**src/rtl/baccarat_dealer.sv**
```systemverilog
`default_nettype none
// ============================================================================
//  Module      : baccarat_dealer
//  Description : Sequences one baccarat round. Loads dealt card codes into the
//                player/dealer hand registers. Applies the natural, player
//                third-card and dealer tableau rules using externally computed
//                hand scores, then lights the winner.
//  Revision    : 1.0  initial release
// ============================================================================
module baccarat_dealer #(
    parameter int NATURAL_MIN     = 8,
    parameter int PLAYER_DRAW_MAX = 5
) (
    input  logic       slow_clock,
    input  logic       resetb,
    input  logic       advance,
    input  logic [3:0] new_card,
    input  logic [3:0] pscore,
    input  logic [3:0] dscore,
    output logic [3:0] pcard1,
    output logic [3:0] pcard2,
    output logic [3:0] pcard3,
    output logic [3:0] dcard1,
    output logic [3:0] dcard2,
    output logic [3:0] dcard3,
    output logic       player_win,
    output logic       dealer_win,
    output logic       done
);

    localparam logic [3:0] c_NATURAL_MIN     = 4'(NATURAL_MIN);
    localparam logic [3:0] c_PLAYER_DRAW_MAX = 4'(PLAYER_DRAW_MAX);

    typedef enum logic [3:0] {
        S_P1    = 4'd0,
        S_D1    = 4'd1,
        S_P2    = 4'd2,
        S_D2    = 4'd3,
        S_EVAL1 = 4'd4,
        S_EVALD = 4'd5,
        S_P3    = 4'd6,
        S_EVAL2 = 4'd7,
        S_D3    = 4'd8,
        S_SCORE = 4'd9,
        S_DONE  = 4'd10
    } state_t;

    state_t     state_q, state_d;
    logic [3:0] pcard1_q, pcard1_d, pcard2_q, pcard2_d, pcard3_q, pcard3_d;
    logic [3:0] dcard1_q, dcard1_d, dcard2_q, dcard2_d, dcard3_q, dcard3_d;
    logic       player_win_q, player_win_d;
    logic       dealer_win_q, dealer_win_d;
    logic       done_q, done_d;

    logic       w_card_ok;
    logic [3:0] w_pcard3_val;
    logic       w_dealer_draw;

    // Baccarat value of a card code: A..9 count face value, tens and faces count 0.
    function automatic logic [3:0] card_value(input logic [3:0] code);
        return (code <= 4'd9) ? code : 4'd0;
    endfunction

    // A deal step needs a real card on the source; empty/illegal codes are ignored.
    assign w_card_ok    = advance && (new_card >= 4'd1) && (new_card <= 4'd13);
    assign w_pcard3_val = card_value(pcard3_q);

    // Dealer tableau after the player drew, keyed on the dealer's two-card score.
    always_comb begin
        w_dealer_draw = 1'b0;
        case (dscore)
            4'd0, 4'd1, 4'd2: w_dealer_draw = 1'b1;
            4'd3:    w_dealer_draw = (w_pcard3_val != 4'd8);
            4'd4:    w_dealer_draw = (w_pcard3_val >= 4'd2) && (w_pcard3_val <= 4'd7);
            4'd5:    w_dealer_draw = (w_pcard3_val >= 4'd4) && (w_pcard3_val <= 4'd7);
            4'd6:    w_dealer_draw = (w_pcard3_val >= 4'd6) && (w_pcard3_val <= 4'd7);
            default: w_dealer_draw = 1'b0;
        endcase
    end

    // Next-state and next-output logic for the round sequencer.
    always_comb begin
        state_d      = state_q;
        pcard1_d     = pcard1_q;
        pcard2_d     = pcard2_q;
        pcard3_d     = pcard3_q;
        dcard1_d     = dcard1_q;
        dcard2_d     = dcard2_q;
        dcard3_d     = dcard3_q;
        player_win_d = player_win_q;
        dealer_win_d = dealer_win_q;
        done_d       = done_q;

        case (state_q)
            S_P1: if (w_card_ok) begin pcard1_d = new_card; state_d = S_D1; end
            S_D1: if (w_card_ok) begin dcard1_d = new_card; state_d = S_P2; end
            S_P2: if (w_card_ok) begin pcard2_d = new_card; state_d = S_D2; end
            S_D2: if (w_card_ok) begin dcard2_d = new_card; state_d = S_EVAL1; end
            S_P3: if (w_card_ok) begin pcard3_d = new_card; state_d = S_EVAL2; end
            S_D3: if (w_card_ok) begin dcard3_d = new_card; state_d = S_SCORE; end
            // Scores are combinational on registered cards, so they are valid here.
            S_EVAL1: begin
                if ((pscore >= c_NATURAL_MIN) || (dscore >= c_NATURAL_MIN))
                    state_d = S_SCORE;
                else if (pscore <= c_PLAYER_DRAW_MAX)
                    state_d = S_P3;
                else
                    state_d = S_EVALD;
            end
            // Player stood: dealer follows the same draw-on-5-or-less rule.
            S_EVALD: state_d = (dscore <= 4'd5) ? S_D3 : S_SCORE;
            S_EVAL2: state_d = w_dealer_draw ? S_D3 : S_SCORE;
            // A tie lights both lamps.
            S_SCORE: begin
                player_win_d = (pscore >= dscore);
                dealer_win_d = (dscore >= pscore);
                done_d       = 1'b1;
                state_d      = S_DONE;
            end
            // Any advance starts a fresh round without consuming a card.
            S_DONE: begin
                if (advance) begin
                    pcard1_d     = 4'd0;
                    pcard2_d     = 4'd0;
                    pcard3_d     = 4'd0;
                    dcard1_d     = 4'd0;
                    dcard2_d     = 4'd0;
                    dcard3_d     = 4'd0;
                    player_win_d = 1'b0;
                    dealer_win_d = 1'b0;
                    done_d       = 1'b0;
                    state_d      = S_P1;
                end
            end
            default: state_d = S_P1;
        endcase
    end

    // State and output registers, cleared asynchronously.
    always_ff @(posedge slow_clock or negedge resetb) begin
        if (!resetb) begin
            state_q      <= S_P1;
            pcard1_q     <= 4'd0;
            pcard2_q     <= 4'd0;
            pcard3_q     <= 4'd0;
            dcard1_q     <= 4'd0;
            dcard2_q     <= 4'd0;
            dcard3_q     <= 4'd0;
            player_win_q <= 1'b0;
            dealer_win_q <= 1'b0;
            done_q       <= 1'b0;
        end else begin
            state_q      <= state_d;
            pcard1_q     <= pcard1_d;
            pcard2_q     <= pcard2_d;
            pcard3_q     <= pcard3_d;
            dcard1_q     <= dcard1_d;
            dcard2_q     <= dcard2_d;
            dcard3_q     <= dcard3_d;
            player_win_q <= player_win_d;
            dealer_win_q <= dealer_win_d;
            done_q       <= done_d;
        end
    end

    assign pcard1     = pcard1_q;
    assign pcard2     = pcard2_q;
    assign pcard3     = pcard3_q;
    assign dcard1     = dcard1_q;
    assign dcard2     = dcard2_q;
    assign dcard3     = dcard3_q;
    assign player_win = player_win_q;
    assign dealer_win = dealer_win_q;
    assign done       = done_q;

endmodule
`default_nettype wire

```
**config.mk**
```make
export PLATFORM = asap7
export DESIGN_NAME = baccarat_dealer
export DESIGN_NICKNAME = d
export VERILOG_FILES = /design/src/rtl/baccarat_dealer.sv
export SDC_FILE = /design/constraint.sdc
export NUM_CORES = 1
export LEC_CHECK = 0
export BUFFER_PORTS_ARGS = -buffer_cell BUFx2_ASAP7_75t_R
export CORE_MARGIN = 1
export CORE_UTILIZATION = 44
export CORNER = BC
export DETAILED_ROUTE_END_ITERATION = 16
export GPL_TIMING_DRIVEN = 0
export PLACE_DENSITY = 0.69
export SYNTH_ARGS = -nofsm -noshare
export SYNTH_HDL_FRONTEND = slang
export SYNTH_SLANG_ARGS = --single-unit
```
**constraint.sdc**
```tcl
# times in ps, capacitances in fF
create_clock -name slow_clock -period 170 [get_ports slow_clock]
set_input_delay 34 -clock slow_clock [delete_from_list [all_inputs] [get_ports slow_clock]]
set_output_delay 34 -clock slow_clock [all_outputs]
set_load 1 [all_outputs]
```
==> run metrics, run 1 <==
Horiz. Die Dim=10.05 µm; register-to-register setup slack=-4 ps; failing checks=negative setup slack; Seq/Total Area, Yosys=41.19%; crit path max fanout=8; final non-filler cell total=369; Placed Cells=345; Detail Route M4 WL=60 µm; Hold Buf Count CTS=0; area occupied by multi-input gates=14.49 µm²; Post-Syn Area=28.53 µm²; root buf cell=BUFx2; Starting Density=45.60%; status=finished, violations left; Skew-Pair Late Insertion Delay=37 ps; nets=325; H-tree depth=2; core area=62.58 µm²; Post-Syn Instances=216; WP data arrival=198 ps; clock skew=2.389 ps; wire per inst=1.659 µm; Die H=10.05 µm; top-count cell post-synth=INVx1; Max VDD drop=8.776 mV; total CTS buffers=5; slew margin rel.=68.24%; worst slack at placement=-18.45 ps; Max Fclk=5755 MHz; number of antenna-violating nets in the routed design=0; Setup CP Type=flip-flop to flip-flop; IO Pins=42; Hold Vio Cnt, Final=0; yosys warns=1; Leak=19.99 nW; gr usage total=7.601%; Min-Delay Path Class=input port to asynchronous set/reset pin; FP Rows=29; worst r2r path cells=6; routed vias=2300; final period utilization=102.2%; Syn-to-layout area delta=31.02%; Iter 0 DRT Violations=54; GPL Wtd Cong=0.5253; synthesized flop and latch total=31; worst r2r src=state_q[0]$_DFFE_PN0P_; HPWL after DPL=423.1 µm; # fillers=364; Synth Flop Type=DFFASRHQNx1; Cell Pwr Density=50470 nW/µm²; CP Capture Type=flip-flop; grt ovf=0; Via density=6.233; DRT Pass-1 Iters=3; Worst setup SP type=flip-flop; share of synthesized registers carrying an async set or reset=100.0%; M3 routed WL=306 µm; final setup vio count=21; max cap viols=0; share of the synthesized area in the top cell type=41.19%; count of cell types in the netlist=33; final WL=612 µm; Final Util=59.74%; RR Endpoint=dcard1[3]$_DFFE_PN0P_; RSZ-0062 raised after global routing=yes; Die Footprint=101.0 µm²; # port buffers=41; cell taking the most area after synthesis=DFFASRHQNx1; DRC viols=0; clock slew at reported path FFs=22 ps; clk buf depth=2; Final Slew Violations=0; Register Area=11.75 µm²; Setup WS post-layout=-3.749 ps; Worst EP required=194 ps; crit path time final=173.7 ps; Syn Area/Cell=0.1321 µm²; clk sinks=31; fraction of layout cells with a size suffix above 1=42.77%; largest net degree at the start of global routing=32; worst-margin pin slew=101.6 ps; synth cell count leaders=INVx1, DFFASRHQNx1, NAND2x1, OA21x2, AND2x2; top cells by area, synth=DFFASRHQNx1, NAND2x1, OA21x2, INVx1, OAI21x1; vias in the first global route=2174; CTS tree=built; first-pass GRT wire length=975 µm; Diodes inserted=0; wire length on M2=212 µm
[metal layers]
metal	track usage (%)	part of all wire, %
M2	16.05	35
M3	15.12	50
M4	2.735	9.8
M5	3.277	5.4
M6	0	0
M7	0	0
[cells by family (layout without fill, tap and decap cells)]
family / count (synthesis) / after routing / synth area share (%)
compound gates: 59 / 59 / 24.02
fa+ha+maj: 2 / 2 / 0.9198
other cells: 1 / 31 / 0.1533
xor+xnor: 2 / 2 / 1.124
buf+inv: 46 / 111 / 8.278
flops: 31 / 31 / 41.19
simple gates: 75 / 75 / 24.32
[worst max-delay path, cell delays in order (launching register included)]
cell and delay [ps]:
DFFASRHQNx1 54, BUFx6f 19, NAND2x2 6, OR4x1 26
OA221x2 29, NOR2x1 11, AO21x2 13
[layout by cell type (no fill, tap or decap), drive strengths merged, types with 4 or more instances in the layout]
cell,instances
BUF,73
INV,38
DFFASRHQN,31
TIEHI,31
NAND2,28
OA21,22
AND2,15
OAI21,12
AO21,10
AND3,6
NOR2,6
AND4,5
AO221,4
OR3,4
[registers in the layout (all words and copies together) (netlist names), 4 cells and up]
name,flops
dcard2,4
pcard3,4
dcard1,4
dcard3,4
pcard1,4
pcard2,4
state_q,4
[report_power, final]
| part | switching (mW) | leakage, nW | internal, mW |
|---|---|---|---|
| sequential | 0.109 | 3.72 | 0.479 |
| combinational | 0.499 | 15.7 | 0.612 |
| clock | 0.0937 | 0.533 | 0.0939 |
| total | 0.702 | 20.0 | 1.18 |
[stage by stage]
step	total power [mW]	hold slack (ps)	cell area (µm²)	setup TNS, ps
2_1_floorplan	1.324	17.10	29.85	0
3_3_place_gp	1.536	38.24	34.53	-253.9
3_5_place_dp	1.545	38.94	34.53	-247.7
4_1_cts	1.834	11.62	36.71	-15.51
5_1_grt	1.957	11.25	37.38	-116.9
6_report	1.887	10.07	37.38	-37.20
[timing repair]
action,in CTS,in global routing
cloned,1,0
resized for setup,7,13
endpoints found under the setup margin,25,27
pin swaps,6,8
setup buffers,13,2
[worst max-delay path by stage]
stage / startpoint / to / slack [ps]
floorplan: state_q[0]$_DFFE_PN0P_ / dcard1[0]$_DFFE_PN0P_ / 1
global placement: new_card[3] / dcard1[2]$_DFFE_PN0P_ / -17
detailed placement: new_card[3] / dcard1[3]$_DFFE_PN0P_ / -18
CTS: state_q[3]$_DFFE_PN0P_ / dcard1[0]$_DFFE_PN0P_ / -3
global route: state_q[0]$_DFFE_PN0P_ / dcard1[2]$_DFFE_PN0P_ / -8
finish: state_q[0]$_DFFE_PN0P_ / dcard1[3]$_DFFE_PN0P_ / -4
[area by class of cell]
| class | count | share of cell area [%] |
|---|---|---|
| Tie cell | 31 | 3.627 |
| Multi-Input combinational cell | 138 | 38.77 |
| Inverter | 38 | 4.602 |
| Buffer | 8 | 2.847 |
| Timing Repair Buffer | 57 | 12.21 |
| Clock buffer | 8 | 1.989 |
| Sequential cell | 31 | 31.44 |
| Tap cell | 58 | 4.524 |
No activity file was read; power rests on OpenSTA's default activity.
==> run 2: changes to the inputs <==
==> config.mk (replaced) <==
export PLATFORM = asap7
export DESIGN_NAME = baccarat_dealer
export DESIGN_NICKNAME = d
export VERILOG_FILES = /design/src/rtl/baccarat_dealer.sv
export SDC_FILE = /design/constraint.sdc
export NUM_CORES = 1
export LEC_CHECK = 0
export CORE_MARGIN = 1
export CORE_UTILIZATION = 44
export CORNER = BC
export DETAILED_ROUTE_END_ITERATION = 16
export DONT_BUFFER_PORTS = 1
export GPL_TIMING_DRIVEN = 0
export SYNTH_ARGS = -nofsm -noshare
export SYNTH_HDL_FRONTEND = slang
export SYNTH_SLANG_ARGS = --single-unit
==> constraint.sdc (replaced) <==
# times in ps, capacitances in fF
create_clock -name slow_clock -period 150 [get_ports slow_clock]
set_input_delay 30 -clock slow_clock [delete_from_list [all_inputs] [get_ports slow_clock]]
set_output_delay 30 -clock slow_clock [all_outputs]
set_load 1 [all_outputs]
==> run 2 against run 1 <==
Non-clock buffer count shrank 42; first-iteration DRC count up 7.4%; utilization fell by 3.5 points; setup slack got worse by 20 ps; total power increased by 5.4%; global-route usage decreased by 0.45 points; combinational power is essentially flat; via count shrank 12%; worst hold slack got worse by 6.6 ps; the run still ends with negative setup slack unresolved.
==> run metrics, run 2 (synthesis gave the netlist of run 1 again) <==
status=finished, violations left; failing checks=negative setup slack; fraction of layout cells with a size suffix above 1=35.45% (-7.3 points); final period utilization=115.6% (+13 points); Max VDD drop=9.503 mV (+8.3%); max cap viols=0 (unchanged); Skew-Pair Late Insertion Delay=37 ps (about the same); GPL Wtd Cong=0.5229 (-0.46%); Leak=19.11 nW (-4.4%); IO Pins=42 (unchanged); Starting Density=45.60% (unchanged); clock slew at reported path FFs=22 ps (about the same); crit path max fanout=8 (unchanged); final instance area=35.17 µm² (-5.9%); Sequential Power Share=33.4% (+2.2 points); clock skew=3.056 ps (+0.6676 ps); Logic pwr share=55.4% (-3.5 points); worst r2r path cells=5 (-1); wire per inst=1.761 µm (+6.2%); Placed Cells=304 (-12%); DRC viols=0 (unchanged); Syn-to-layout area delta=23.25%; crit path from=state_q[1]$_DFFE_PN0P_; Diodes inserted=0 (unchanged); Iter 0 DRT Violations=58 (+7.4%); worst-margin pin slew=99.01 ps (-2.607 ps); final WL=574 µm (-6.2%); register-to-register setup slack=-23 ps (-20 ps); worst r2r src=state_q[1]$_DFFE_PN0P_; core area=62.58 µm² (unchanged); Internal=1.242 mW (+4.8%); HPWL after DPL=403.9 µm (-4.5%); Die H=10.05 µm (unchanged); final setup vio count=30 (+43%); CP Capture Type=flip-flop; Cell Pwr Density=56540 nW/µm² (+12%); root buf cell=BUFx2; RSZ-0062 raised after global routing=yes; first-pass GRT wire length=901 µm (-7.6%); Die Footprint=101.0 µm² (unchanged); leading cell type in the layout, fill and taps excluded=INVx1; gr usage total=7.151% (-0.45 points); FP Rows=29 (unchanged); total CTS buffers=5 (unchanged); RR Endpoint=dcard1[3]$_DFFE_PN0P_; sw frac=37.55% (+0.35 points); Horiz. Die Dim=10.05 µm (unchanged); number of antenna-violating nets in the routed design=0 (unchanged); Max Fclk=5765 MHz (+0.16%); nets=283 (-13%); most frequent cells in the layout=INVx1, DFFASRHQNx1, TIEHIx1, NAND2x1, OA21x2; grt ovf=0 (unchanged); Clk pwr share=11.3% (+1.4 points); crit path time final=173.5 ps (-0.2838 ps); # port buffers=0 (-100%); clk buf depth=2 (unchanged); largest net degree at the start of global routing=32 (unchanged); slew margin rel.=69.06% (+0.81 points); Net Sw Power=0.7465 mW (+6.4%); Hold Vio Cnt, Final=0 (unchanged); routed vias=2013 (-12%); CTS tree=built; Final Slew Violations=0 (unchanged); clk sinks=31 (unchanged); H-tree depth=2 (unchanged); Worst EP required=174 ps (-20 ps); Setup TNS=-512.5 ps (-475.3 ps); Via density=6.175 (-0.93%); Setup WS post-layout=-23.46 ps (-19.72 ps); DRT Pass-1 Iters=3 (unchanged); placed cell area=31.87 µm² (-7.7%); Setup CP Type=flip-flop to flip-flop; Worst setup SP type=flip-flop; final non-filler cell total=326 (-12%); Final Util=56.20% (-3.5 points); Min-Delay Path Class=input port to asynchronous set/reset pin; WP data arrival=198 ps (about the same); vias in the first global route=1914 (-12%)
==> run 2: changes by cell type in the layout (fill, tap and decap cells not counted), moves of 2 or more <==
cell,delta
INVx3,+2
BUFx6f,+2
BUFx3,-2
AND5x2,+3
BUFx4f,-3
AND5x1,-3
BUFx2,-42
==> run 2: power groups by stage <==
stage / clock network (mW) / logic, mW / registers (mW)
CTS: 0.227 / 1.05 / 0.667
detailed placement: 0 / 0.937 / 0.673
global route: 0.236 / 1.15 / 0.673
floorplan: 0 / 0.863 / 0.659
finish: 0.224 / 1.10 / 0.663
global placement: 0 / 0.932 / 0.675
==> run 2: repair_timing <==
action,CTS,global route
endpoints found under the hold margin,31,0
gates resized for setup,7,15
setup buffers,11,3
pin swaps,11,11
gates cloned,0,0
endpoints found under the setup margin,30,31
hold buffers,1,0
==> run 2: area by class of cell <==
type | instances | area [µm²]
fillers | 336 | 27.41
repair buffers | 15 | 1.589
plain buffers | 8 | 1.152
well taps | 58 | 1.691
tie cells | 31 | 1.356
multi-input cells | 138 | 15.09
flip-flops and latches | 31 | 11.75
clock buffers | 7 | 0.7727
inverters | 38 | 1.764
==> run 2: how the worst max path moves through the flow <==
stage / end / cells past startpoint
after floorplan: dcard1[0]$_DFFE_PN0P_ / 6
after global placement: dcard2[1]$_DFFE_PN0P_ / 5
after detailed placement: dcard2[2]$_DFFE_PN0P_ / 5
after CTS: dcard1[2]$_DFFE_PN0P_ / 6
after global routing: pcard3[1]$_DFFE_PN0P_ / 6
final: dcard1[3]$_DFFE_PN0P_ / 5
==> run 2: critical path: stages, from the launching register on <==
cell and delay, ps:
DFFASRHQNx1 56, NOR2x1 24, AND2x2 22, OA221x2 33, NOR2x1 10, AO21x2 13
==> run 2: per-stage QoR <==
stage               worst slack (ps)  total power, mW  hold slack (ps)
global route                  -26.33            2.059            4.953
global placement              -25.16            1.607            13.64
CTS                           -22.14            1.941            6.880
finish                        -23.46            1.988            3.465
detailed placement            -23.58            1.611            13.64
floorplan                     -13.45            1.521            13.10
==> run 2: metal layers <==
layer / vias to the layer above / routed length [µm] / global-route usage (%)
M1: 791 / - / -
M2: 1089 / 219 / 14.93
M3: 103 / 262 / 13.73
M4: 30 / 54 / 3.061
M5: 0 / 38 / 3.447
M6: 0 / 0 / 0
M7: - / 0 / 0
==> run 3: changes to the inputs <==
--- a/config.mk
+++ b/config.mk
@@ -8,6 +8,7 @@
 export CORE_MARGIN = 1
 export CORE_UTILIZATION = 44
 export CORNER = BC
+export CTS_BUF_LIST = BUFx8_ASAP7_75t_R BUFx16f_ASAP7_75t_R
 export DETAILED_ROUTE_END_ITERATION = 16
 export DONT_BUFFER_PORTS = 1
 export GPL_TIMING_DRIVEN = 0
==> run 3 against run 2 <==
The run still ends with negative setup slack unresolved; combinational power hardly changed; final cell count is 0.61% higher; clock power is 31% higher; critical path type unchanged.
==> run metrics, run 3 (synthesis gave the netlist of run 1 again) <==
Leak=19.62 nW (+2.6%); RR Endpoint=dcard1[3]$_DFFE_PN0P_; final setup vio count=30 (unchanged); Setup CP Type=flip-flop to flip-flop; FP Rows=29 (unchanged); wire per inst=1.741 µm (-1.1%); Register Area=11.75 µm² (unchanged); wire length on M2=220 µm (+0.46%); routed vias=2058 (+2.2%); total CTS buffers=5 (unchanged); worst r2r src=state_q[1]$_DFFE_PN0P_; Diodes inserted=0 (unchanged); Cell Pwr Density=58090 nW/µm² (+2.8%); core area=62.58 µm² (unchanged); clk sinks=31 (unchanged); fraction of layout cells with a size suffix above 1=35.93% (+0.48 points); clock slew at reported path FFs=11 ps (-11 ps); WP data arrival=193 ps (-5 ps); area occupied by multi-input gates=15.15 µm² (+0.39%); first-pass GRT wire length=900 µm (-0.11%); Detail Route M4 WL=47 µm (-13%); final WL=571 µm (-0.52%); Hold Vio Cnt, Final=0 (unchanged); worst r2r path cells=5 (unchanged); register-to-register setup slack=-21 ps (+2 ps); Starting Density=45.60% (unchanged); Iter 0 DRT Violations=55 (-5.2%); Skew-Pair Late Insertion Delay=36 ps (about the same); gr usage total=7.158% (+0.0072 points); most frequent CP cell=NOR2x1; DRC viols=0 (unchanged); number of antenna-violating nets in the routed design=0 (unchanged); root buf cell=BUFx8; Max VDD drop=8.652 mV (-9.0%); HPWL after DPL=403.9 µm (unchanged); Min-Delay Path Class=input port to asynchronous set/reset pin; Final Util=56.99% (+0.79 points); CP Cell Sequence=NOR2x1 > AND2x2 > OA221x2 > NOR2x1 > AO21x2; nets=285 (+0.71%); Via density=6.274 (+1.6%); Worst setup SP type=flip-flop; largest net degree at the start of global routing=32 (unchanged); final period utilization=114.2% (-1.4 points); highest routed layer=M5; Syn-to-layout area delta=24.99%; Horiz. Die Dim=10.05 µm (unchanged); leading cell type in the layout, fill and taps excluded=INVx1; slew margin rel.=68.66% (-0.40 points); M3 routed WL=261 µm (-0.38%); # port buffers=0 (unchanged); failing checks=negative setup slack; Die H=10.05 µm (unchanged); Final Slew Violations=0 (unchanged); Setup WS post-layout=-21.31 ps (+2.158 ps); crit path time final=171.3 ps (-2.158 ps); RSZ-0062 raised after global routing=yes; Max Fclk=5837 MHz (+1.3%); CP Capture Type=flip-flop; crit path max fanout=8 (unchanged); Die Footprint=101.0 µm² (unchanged); clock skew=2.159 ps (-0.8970 ps); grt ovf=0 (unchanged); Worst path max stage delay=54 ps (-2 ps); CTS tree=built; max cap viols=0 (unchanged); Worst EP required=172 ps (-2 ps); # fillers=335 (-0.30%); DRT Pass-1 Iters=2 (-1); H-tree depth=2 (unchanged); IO Pins=42 (unchanged); Setup TNS=-488.5 ps (+24.05 ps); worst-margin pin slew=100.3 ps (+1.287 ps); vias in the first global route=1912 (-0.10%); CP max-delay cell=DFFASRHQNx1; clk buf depth=2 (unchanged); GPL Wtd Cong=0.5229 (unchanged); most frequent cells in the layout=INVx1, DFFASRHQNx1, TIEHIx1, NAND2x1, OA21x2; status=finished, violations left
run 3: cell type report:
| class | count | share of cell area (%) |
|---|---|---|
| plain buffers | 8 | 3.230 |
| clock buffers | 6 | 2.944 |
| clock inverters | 1 | 0.1635 |
| inverters | 38 | 4.906 |
| multi-input cells | 138 | 42.48 |
| flip-flops and latches | 31 | 32.95 |
| well taps | 58 | 4.742 |
| tie cells | 31 | 3.802 |
| repair buffers | 17 | 4.783 |
run 3: how the worst max path moves through the flow:
stage,startpoint,end,slack [ps],cells after the start
3_5_place_dp,state_q[0]$_DFFE_PN0P_,dcard2[2]$_DFFE_PN0P_,-24,5
4_1_cts,state_q[0]$_DFFE_PN0P_,dcard2[3]$_DFFE_PN0P_,-20,6
3_3_place_gp,state_q[0]$_DFFE_PN0P_,dcard2[1]$_DFFE_PN0P_,-25,5
2_1_floorplan,state_q[0]$_DFFE_PN0P_,dcard1[0]$_DFFE_PN0P_,-13,6
5_1_grt,state_q[1]$_DFFE_PN0P_,pcard2[1]$_DFFE_PN0P_,-24,5
6_report,state_q[1]$_DFFE_PN0P_,dcard1[3]$_DFFE_PN0P_,-21,5
run 3: power breakdown:
group | internal (mW) | total (mW) | switching [mW]
Combinational | 0.587 | 1.11 | 0.523
Sequential | 0.547 | 0.667 | 0.121
Clock | 0.182 | 0.294 | 0.112
Total | 1.32 | 2.07 | 0.756
run 3: metal layers:
layer	track usage (%)	up-vias
M3	13.14	99
M1	-	795
M7	0	-
M5	4.213	0
M4	2.694	35
M6	0	0
M2	15.34	1129
run 3: critical path: cells and delay by family, from the launching register on:
| kind | cells | cell delay, ps |
|---|---|---|
| compound gates | 2 | 46 |
| flops | 1 | 54 |
| simple gates | 3 | 56 |
run 3: timing repair:
item / 4_1_cts / 5_1_grt
setup buffers: 13 / 3
hold endpoints to repair: 31 / 0
gates resized for setup: 9 / 12
hold buffers: 1 / 0
pin swaps: 17 / 10
endpoints found under the setup margin: 30 / 30
run 3: per-stage QoR:
step                instance area, µm²  setup slack [ps]  power [mW]  instances  hold slack, ps
finish                           35.66            -21.31       2.072        328           7.192
global placement                 31.87            -25.16       1.607        304           13.64
detailed placement               31.87            -23.58       1.611        304           13.64
floorplan                        30.18            -13.45       1.521        246           13.10
global route                     35.66            -23.67       2.142        328           10.65
CTS                              34.57            -20.49       2.023        325           11.63
